===== src/rtl/grid_locator.sv =====
// Grid locator: counts dark pixels per grid cell, scans for the busiest cell at each frame edge and reports a debounced index.
// Report is registered E+CELLS+2 after edge cycle E; no backpressure (pixel stream). GRID_LOCATOR_OVERLAY_EN adds a gridline/target overlay on oGrey.
module grid_locator #(
    parameter int DATA_W        = 12,
    parameter int FRAME_W       = 640,
    parameter int FRAME_H       = 480,
    parameter int GRID_COLS     = 3,
    parameter int GRID_ROWS     = 3,
    parameter int THRESH        = 1024,
    parameter int MIN_HITS      = 256,
    parameter int CNT_W         = 18,
    parameter int STABLE_FRAMES = 3
) (
    input  logic                                          iCLK,
    input  logic                                          iRST_N,
    input  logic [DATA_W-1:0]                             iDATA,
    input  logic                                          iDVAL,
    input  logic [15:0]                                   iX_Cont,
    input  logic [15:0]                                   iY_Cont,
    input  logic [31:0]                                   iFrame,
    output logic [$clog2(GRID_COLS*GRID_ROWS+1)-1:0]      oLoc,
    output logic                                          oInt,
    output logic [CNT_W-1:0]                              oMaxCnt,
    output logic                                          oDVAL,
    output logic [DATA_W-1:0]                             oGrey
);
    localparam int CELLS  = GRID_COLS * GRID_ROWS;
    localparam int CELL_W = FRAME_W / GRID_COLS;
    localparam int CELL_H = FRAME_H / GRID_ROWS;
    localparam int LOC_W  = $clog2(CELLS + 1);
    localparam int STB_W  = $clog2(STABLE_FRAMES + 1);
    localparam logic [LOC_W-1:0] NONE    = LOC_W'(CELLS);
    localparam logic [LOC_W-1:0] LAST    = LOC_W'(CELLS - 1);
    localparam logic [STB_W-1:0] STB_MAX = STB_W'(STABLE_FRAMES);

    typedef enum logic [1:0] {S_IDLE, S_SCAN, S_DECIDE} state_t;
    state_t r_state, w_state_nxt;

    logic [31:0]       r_frame;
    logic              r_primed;
    logic              w_edge, w_start;
    logic [31:0]       w_x, w_y, w_data;
    logic              w_in, w_dark, w_hit;
    int                w_col, w_row;
    logic [LOC_W-1:0]  w_idx;
    logic [CNT_W-1:0]  r_cnt  [CELLS];
    logic [CNT_W-1:0]  r_snap [CELLS];
    logic [LOC_W-1:0]  r_idx, r_best, r_prev, r_loc, w_cand;
    logic [CNT_W-1:0]  r_max, r_maxcnt, w_cur;
    logic [STB_W-1:0]  r_stab, w_stab_nxt;
    logic              w_decide, w_report;
    logic              r_int, r_dval;
    logic [DATA_W-1:0] r_grey, w_grey_nxt;

    assign w_x     = {16'b0, iX_Cont};
    assign w_y     = {16'b0, iY_Cont};
    assign w_data  = 32'(iDATA);
    assign w_edge  = (iFrame != r_frame);
    assign w_start = w_edge && r_primed;
    assign w_in    = (w_x < 32'(GRID_COLS * CELL_W)) && (w_y < 32'(GRID_ROWS * CELL_H));
    assign w_dark  = (w_data < 32'(THRESH));
    assign w_hit   = iDVAL && w_in && w_dark;

    // Cell coordinates from threshold compares against cell boundaries
    always_comb begin
        w_col = 0;
        w_row = 0;
        for (int k = 1; k < GRID_COLS; k++)
            if (w_x >= 32'(k * CELL_W)) w_col = k;
        for (int k = 1; k < GRID_ROWS; k++)
            if (w_y >= 32'(k * CELL_H)) w_row = k;
        w_idx = LOC_W'(w_row * GRID_COLS + w_col);
    end

    always_ff @(posedge iCLK or negedge iRST_N) begin
        if (!iRST_N) begin
            r_frame  <= '0;
            r_primed <= 1'b0;
            for (int i = 0; i < CELLS; i++) begin
                r_cnt[i]  <= '0;
                r_snap[i] <= '0;
            end
        end else begin
            r_frame  <= iFrame;
            r_primed <= r_primed || w_edge;
            for (int i = 0; i < CELLS; i++) begin
                if (w_edge)
                    r_cnt[i] <= (w_hit && w_idx == LOC_W'(i)) ? CNT_W'(1) : '0;
                else if (w_hit && w_idx == LOC_W'(i) && r_cnt[i] != '1)
                    r_cnt[i] <= r_cnt[i] + CNT_W'(1);
                if (w_start) r_snap[i] <= r_cnt[i];
            end
        end
    end

    always_comb begin
        w_cur = '0;
        for (int i = 0; i < CELLS; i++)
            if (r_idx == LOC_W'(i)) w_cur = r_snap[i];
    end

    always_ff @(posedge iCLK or negedge iRST_N) begin
        if (!iRST_N) r_state <= S_IDLE;
        else         r_state <= w_state_nxt;
    end

    always_comb begin
        w_state_nxt = r_state;
        case (r_state)
            S_IDLE:   if (w_start) w_state_nxt = S_SCAN;
            S_SCAN:   if (!w_start && r_idx == LAST) w_state_nxt = S_DECIDE;
            S_DECIDE: w_state_nxt = w_start ? S_SCAN : S_IDLE;
            default:  w_state_nxt = S_IDLE;
        endcase
    end

    // A new edge during SCAN/DECIDE pre-empts the decision in flight
    assign w_decide   = (r_state == S_DECIDE) && !w_start;
    assign w_cand     = (32'(r_max) >= 32'(MIN_HITS)) ? r_best : NONE;
    assign w_stab_nxt = (w_cand != r_prev)  ? STB_W'(1) :
                        (r_stab == STB_MAX) ? STB_MAX   : r_stab + STB_W'(1);
    assign w_report   = w_decide && (w_stab_nxt == STB_MAX) && (w_cand != r_loc);

    always_ff @(posedge iCLK or negedge iRST_N) begin
        if (!iRST_N) begin
            r_idx    <= '0;
            r_max    <= '0;
            r_best   <= '0;
            r_prev   <= NONE;
            r_stab   <= '0;
            r_loc    <= NONE;
            r_int    <= 1'b0;
            r_maxcnt <= '0;
        end else begin
            r_int <= 1'b0;
            if (w_start) begin
                r_idx  <= '0;
                r_max  <= '0;
                r_best <= '0;
            end else if (r_state == S_SCAN) begin
                if (w_cur > r_max) begin
                    r_max  <= w_cur;
                    r_best <= r_idx;
                end
                r_idx <= r_idx + LOC_W'(1);
            end
            if (w_decide) begin
                r_prev   <= w_cand;
                r_stab   <= w_stab_nxt;
                r_maxcnt <= r_max;
            end
            if (w_report) begin
                r_loc <= w_cand;
                r_int <= (w_cand != NONE);
            end
        end
    end

`ifdef GRID_LOCATOR_OVERLAY_EN
    logic w_grid, w_mark;
    always_comb begin
        w_grid = 1'b0;
        for (int k = 0; k * CELL_W < FRAME_W; k++)
            if (w_x == 32'(k * CELL_W)) w_grid = 1'b1;
        for (int k = 0; k * CELL_H < FRAME_H; k++)
            if (w_y == 32'(k * CELL_H)) w_grid = 1'b1;
    end
    assign w_mark     = w_in && w_dark && (w_idx == r_loc);
    assign w_grey_nxt = w_grid ? '1 : (w_mark ? '0 : iDATA);
`else
    assign w_grey_nxt = iDATA;
`endif

    always_ff @(posedge iCLK or negedge iRST_N) begin
        if (!iRST_N) begin
            r_dval <= 1'b0;
            r_grey <= '0;
        end else begin
            r_dval <= iDVAL;
            r_grey <= w_grey_nxt;
        end
    end

    assign oLoc    = r_loc;
    assign oInt    = r_int;
    assign oMaxCnt = r_maxcnt;
    assign oDVAL   = r_dval;
    assign oGrey   = r_grey;
endmodule


===== config.mk =====
export PLATFORM = asap7
export DESIGN_NAME = grid_locator
export DESIGN_NICKNAME = d
export VERILOG_FILES = /design/src/rtl/grid_locator.sv
export SDC_FILE = /design/constraint.sdc
export NUM_CORES = 1
export LEC_CHECK = 0
export ABC_CLOCK_PERIOD_IN_PS = 1230
export BUFFER_PORTS_ARGS = -buffer_cell BUFx4_ASAP7_75t_R
export CAP_MARGIN = 20
export CELL_PAD_IN_SITES_DETAIL_PLACEMENT = 0
export CELL_PAD_IN_SITES_GLOBAL_PLACEMENT = 1
export CORE_ASPECT_RATIO = 0.75
export CORE_MARGIN = 1.2
export CORE_UTILIZATION = 56
export CORNER = TC
export CTS_CLUSTER_SIZE = 16
export DETAILED_ROUTE_END_ITERATION = 10
export GPL_TIMING_DRIVEN = 1
export HOLD_SLACK_MARGIN = 15.0
export PLACE_DENSITY_LB_ADDON = 0.1
export SETUP_SLACK_MARGIN = 10.0
export SLEW_MARGIN = 20
export SYNTH_ARGS = -nofsm -noshare
export SYNTH_HDL_FRONTEND = slang
export SYNTH_SLANG_ARGS = --single-unit

===== constraint.sdc =====
# times in ps, capacitances in fF
create_clock -name iCLK -period 1230 [get_ports iCLK]
set_clock_uncertainty 15 [all_clocks]
set_input_delay 123 -clock iCLK [delete_from_list [all_inputs] [get_ports iCLK]]
set_output_delay 123 -clock iCLK [all_outputs]
set_load 0.5 [all_outputs]

* After elaboration in Yosys (flattened, before gate mapping)
Cells that the tools add are included.
** Storage, ports and cells
- Bits of input ports :: 79
- Output and inout bits :: 36
- Register bits :: 427
- Word-level logic and storage cells :: 188
** Cells by class
- Reductions and logical operators :: 44
- Eq/ne operators :: 35
- $lt $le $gt $ge :: 9
- Muxes and demuxes :: 56
- Add/sub/neg operators :: 12
- Multiply operators :: 1
** Operator list (count)
- two-way mux 18 bit :: 30
- adder 18 x 1 -> 18 bit (second input constant) :: 9
- inequality test 18 bit (second input constant) :: 9
- == test 4 x 3 -> 1 bit (second input constant) :: 8
- >= comparator 16 x 8 -> 1 bit (second input constant) :: 2
- >= comparator 16 x 9 -> 1 bit (second input constant) :: 2
- inequality test 32 bit :: 1
- logical AND 1 bit :: 26
- two-way mux 4 bit :: 6
- nonzero test 2 bit :: 11
- >= comparator 18 x 9 -> 1 bit (second input constant) :: 1
- greater-than comparator 18 bit :: 1
- == test 4 x 2 -> 1 bit (second input constant) :: 4
- < comparator 16 x 10 -> 1 bit (second input constant) :: 1
- < comparator 16 x 9 -> 1 bit (second input constant) :: 1
- two-way mux 1 bit :: 13
- < comparator 12 x 11 -> 1 bit (second input constant) :: 1
- two-way mux 2 bit :: 6
- == test 4 x 1 -> 1 bit (second input constant) :: 2
- == test 4 bit (second input constant) :: 2
- logical NOT 4 bit :: 2
- inequality test 4 bit :: 2
- == test 2 bit (second input constant) :: 3
- one-hot mux 2 bit (3 select lines) :: 1
- 11 further kinds :: 13

* Logic depth before layout (Yosys ltp)
- Word-level depth :: 14
- Depth in mapped cells :: 13
- Gate-level depth less buffers :: 10

* Worst setup path after synthesis
Ideal clock, no wire load.
- Kind :: input to register
- Start point :: input iX_Cont[10]
- End point :: register r_cnt[104] in the netlist's numbering
- Path slack :: 675.3 ps
- Stages :: 12
- Arrival time :: 521.2 ps
- Path through :: OR4x1 > OR3x1 > OR2x2 > OR3x1 > OA21x2 > OR5x1 > BUFx3 > OR4x1 > BUFx3 > OR4x1 > XOR2x2 > AND2x4
** On the way
- Longest elaborated chain between the ends :: 8
- Elaborated cells between the ends (all ways) :: 13
- Those cells by class :: add/sub (1); order compare (3); eq/ne (1); mux (2); reduce/logical (6)
** Ends and longest elaborated chain
- start: declaration :: line 18 : input logic [15:0] iX_Cont,
- >= comparator 16 x 8 -> 1 bit :: line 69 : if (w_x >= 32'(k * CELL_W)) w_col = k;
- two-way mux 1 bit :: line 69
- two-way mux 2 bit :: line 69
- adder 4 bit :: line 72 : w_idx = LOC_W'(w_row * GRID_COLS + w_col);
- == test 4 x 2 -> 1 bit :: line 89 : else if (w_hit && w_idx == LOC_W'(i) && r_cnt[i] != '1)
- logical AND 1 bit * (2 in a row) :: line 89
- nonzero test 2 bit (no line) *
- end signal: indexed assignment :: line 88 : r_cnt[i] <= (w_hit && w_idx == LOC_W'(i)) ? CNT_W'(1) : '0;
- end signal: indexed assignment :: line 90 : r_cnt[i] <= r_cnt[i] + CNT_W'(1);
- end: declaration :: line 46 : logic [CNT_W-1:0] r_cnt [CELLS];
Mark *: on every way between the ends. The rest lies on a longest branch, timed or not.
A chain may end at the register's enable or synchronous reset.

* Worst setup path in the final report
- Start point :: register r_idx[0]
- End point :: register r_max[5]
** On the way
- Longest elaborated chain between the ends :: 13
- Elaborated cells between the ends (all ways) :: 24
- Those cells by class :: order compare (1); eq/ne (8); mux (12); reduce/logical (3)
** Ends and longest elaborated chain
- start: declaration :: line 48 : logic [LOC_W-1:0] r_idx, r_best, r_prev, r_loc, w_cand;
- start signal: assignment :: line 145 : r_idx <= r_idx + LOC_W'(1);
- logical NOT 4 bit :: line 99 : if (r_idx == LOC_W'(i)) w_cur = r_snap[i];
- two-way mux 18 bit (8 in a row) :: line 99
- two-way mux 18 bit * :: line 99
- greater-than comparator 18 bit or two-way mux 18 bit (tied branches) :: line 141 : if (w_cur > r_max) begin
- nonzero test 2 bit (no line) or two-way mux 18 bit (tied branches)
- AND reduction 2 bit (no line) or two-way mux 18 bit (tied branches)
- end signal: assignment :: line 142 : r_max <= w_cur;
- end: declaration :: line 49 : logic [CNT_W-1:0] r_max, r_maxcnt, w_cur;
Mark *: on every way between the ends. The rest lies on a longest branch, timed or not. The select of a mux whose other input is x is not followed.

==> out/metrics.csv <==
stage,metric,value,unit
global_routing,grt_first_pass_wirelength,10400,µm
timing,drv_slew,0,
floorplan,die_w,30.0,µm
floorplan,die_y,23.1,µm
timing,finalWorstSetupSlack,507,ps
clock_tree,cts_tree,built,
global_routing,track_usage,0.116,
power_and_ir_drop,power_density,1580,mW/mm²
place,place_ws,522,ps
worst_setup_path,end_kind,flop,
clock_tree,cts_setup_buffers,0,
drt,vias,21400,
worst_setup_path,worstSetupPathType,flop to flop,
timing,slew_headroom,0.252,
power_and_ir_drop,p_sw,0.000167,W
timing,period_needed,723,ps
timing,holdWs,27.5,ps
floorplan,initial_core_util,0.567,
worst_setup_path,worstPathArrival,790,ps
clock_tree,cts.clk_slew.worst_paths,15,ps
power_and_ir_drop,sw_frac_of_total,0.289,
place,port-buffer-count,109,
drt,wl_per_cell,2.50,µm
yosys,async_flop_share,1.00,
timing,setup_violations,0,
timing,finalCritPeriodShare,0.588,
drt,ant_nets,0,
place,hpwl,4730,µm
layout,drive_gt1_frac,0.306,
yosys,syn_inst,2012,
hold_path,min_path_cells,2,
power_and_ir_drop,p_int,0.000411,W
global_routing,grt_pass1_vias,18400,
drt,dr.first_iter.drc_count,461,
floorplan,dieArea,695,µm²
worst_setup_path,crit_start,r_idx[0],
floorplan,ios,115,
worst_setup_path,worstReg2RegEnd,r_max[5],
yosys,synth-seq-cells,427,
hold_path,hp-class,input port to flop,
layout,nets,2613,
drt,via_per_inst,7.84,
yosys,synth_area,321,µm²
yosys,ys.flop_type,DFFASRHQNx1,
yosys,ys_seq_area_frac,0.504,
floorplan,fp-row-count,76,
clock_tree,cts_sinks,427,
place,gp_congestion,0.591,
clock_tree,htreeDepth,1,
worst_setup_path,rrSetupSlack,507,ps
layout,insertedDiodeCount,0,
power_and_ir_drop,peakVddDrop,1.34,mV
timing,max_freq,1380,MHz
timing,worst_pin_slew,239,ps
yosys,syn_avg_cell_area,0.160,µm²
power_and_ir_drop,power_frac_seq,0.411,
drt,routed_wl,6820,µm
timing,hold_viol,0,
clock_tree,max-clock-path-buffers,3,
clock_tree,post_cts_resized,0,
worst_setup_path,ff2ff_path_depth,11,
worst_setup_path,crit_path_max_fanout,48,
global_routing,gr-total-overflow,0,
drt,route.detailed.drc,0,
clock_tree,cts_hold_buf,46,
yosys,ys_warn_count,1,
clock_tree,root_buffer,BUFx8,
timing,grt_setup_unrepaired,no,
clock_tree,clk_latency,105,ps
layout,syn2layout_area_growth,13.9,%
outcome,status,"finished, final reports clean",
clock_tree,cts_buffers,30,
power_and_ir_drop,p_comb_frac,0.064,
yosys,synth_cell_types,49,
global_routing,grt_max_degree,172,
worst_setup_path,cp.required,1297,ps
worst_setup_path,start_kind,flop,
timing,timing.setup.tns,0,ps
drt,drt-pass1-iter-count,4,
power_and_ir_drop,clockPowerShare,0.525,
worst_setup_path,rr_startpoint,r_idx[0],
hold_path,min_delay_worst_endpoint,oGrey[2],
power_and_ir_drop,p_leak,289,nW
hold_path,hp-start,iDATA[2],
run,max-cap-violations,0,
floorplan,core,566,µm²
-- routing by layer --
layer,track usage,part of all wire,vias up,routed length [µm]
M7,0,0,-,0
M6,0,0.00059,0,4
M5,0.0137,0.017,6,115
M4,0.0322,0.13,109,859
M3,0.219,0.47,1491,3200
M2,0.308,0.39,12200,2640
M1,-,-,7560,-
-- critical path: stages (launching register included) --
cell	delay [ps]
DFFASRHQNx1	54
BUFx3	69
INVx2	115
NAND2x1	84
OA222x2	47
OAI22x1	24
AO21x1	40
XNOR2x2	29
OR5x1	49
OA31x2	29
AOI21x1	65
AO33x2	46
-- synth_stat cells, drive strengths merged, types with 57 or more instances --
library cell | instances | area, µm²
BUF | 114 | 9.10
OA21 | 70 | 7.14
AO21 | 62 | 5.42
OR3 | 135 | 11.8
INV | 108 | 4.75
OR4 | 57 | 5.82
NAND2 | 108 | 9.56
AOI21 | 159 | 18.5
AND2 | 244 | 21.4
AND3 | 89 | 7.79
XOR2 | 81 | 13.0
DFFASRHQN | 427 | 162
-- worst max-delay path by stage --
| stage | endpoint | slack (ps) | depth (start not counted) |
|---|---|---|---|
| after global placement | r_best[0] | 519 | 11 |
| after global routing | r_max[4] | 490 | 11 |
| after CTS | r_max[11] | 518 | 11 |
| final | r_max[5] | 507 | 11 |
| after floorplan | r_cnt[104] | 675 | 12 |
| after detailed placement | r_best[0] | 522 | 11 |
-- cell type report --
type	instances	area (µm²)
repair buffers	178	19.8
multi-input cells	1362	145
well taps	191	5.57
fillers	2880	201
flip-flops and latches	427	162
inverters	108	4.77
clock inverters	2	0.467
tie cells	427	18.7
clock buffers	30	9.19
-- logic make-up (layout without fill, tap and decap cells) --
kind of cell / count (synthesis) / after routing / synth area share
other cells: 1 / 427 / 0.000136
compound gates: 445 / 445 / 0.164
xor+xnor: 116 / 116 / 0.0581
fa+ha+maj: 5 / 5 / 0.00204
buf+inv: 222 / 318 / 0.0432
simple gates: 796 / 796 / 0.228
flops: 427 / 427 / 0.504
-- power groups by stage --
| stage | sequential (W) | clock (W) | combinational [W] |
|---|---|---|---|
| 2_1_floorplan | 0.000243 | 0 | 0.0000155 |
| 3_3_place_gp | 0.000243 | 0 | 0.0000328 |
| 3_5_place_dp | 0.000243 | 0 | 0.0000330 |
| 4_1_cts | 0.000238 | 0.000307 | 0.0000355 |
| 5_1_grt | 0.000237 | 0.000319 | 0.0000399 |
| 6_report | 0.000238 | 0.000304 | 0.0000373 |
-- metrics by stage --
step	cell area (µm²)	power, W	utilization	cells
finish	365	0.000579	0.645	2725
global route	365	0.000597	0.645	2725
CTS	362	0.000580	0.639	2716
detailed placement	349	0.000276	0.616	2638
global placement	349	0.000276	0.616	2638
floorplan	340	0.000259	-	2438
-- flip-flops by register name, indices dropped and copies added, names as in the netlist --
signal    count
oLoc          4
r_state       2
oDVAL         1
oGrey        12
r_frame      32
r_primed      1
r_snap      162
oInt          1
r_idx         4
r_prev        4
r_max        18
oMaxCnt      18
r_best        4
r_cnt       162
r_stab        2
-- placed cells by master (no fill, tap or decap), types with 81 or more instances in the layout --
master and n:
INVx1 105, DFFASRHQNx1 427, BUFx4 108, AOI21x1 159, AND3x1 89, XOR2x2 81
NAND2x1 106, AND2x2 243, TIEHIx1 427, OR3x1 134
Power figures use the tool's default switching activity.
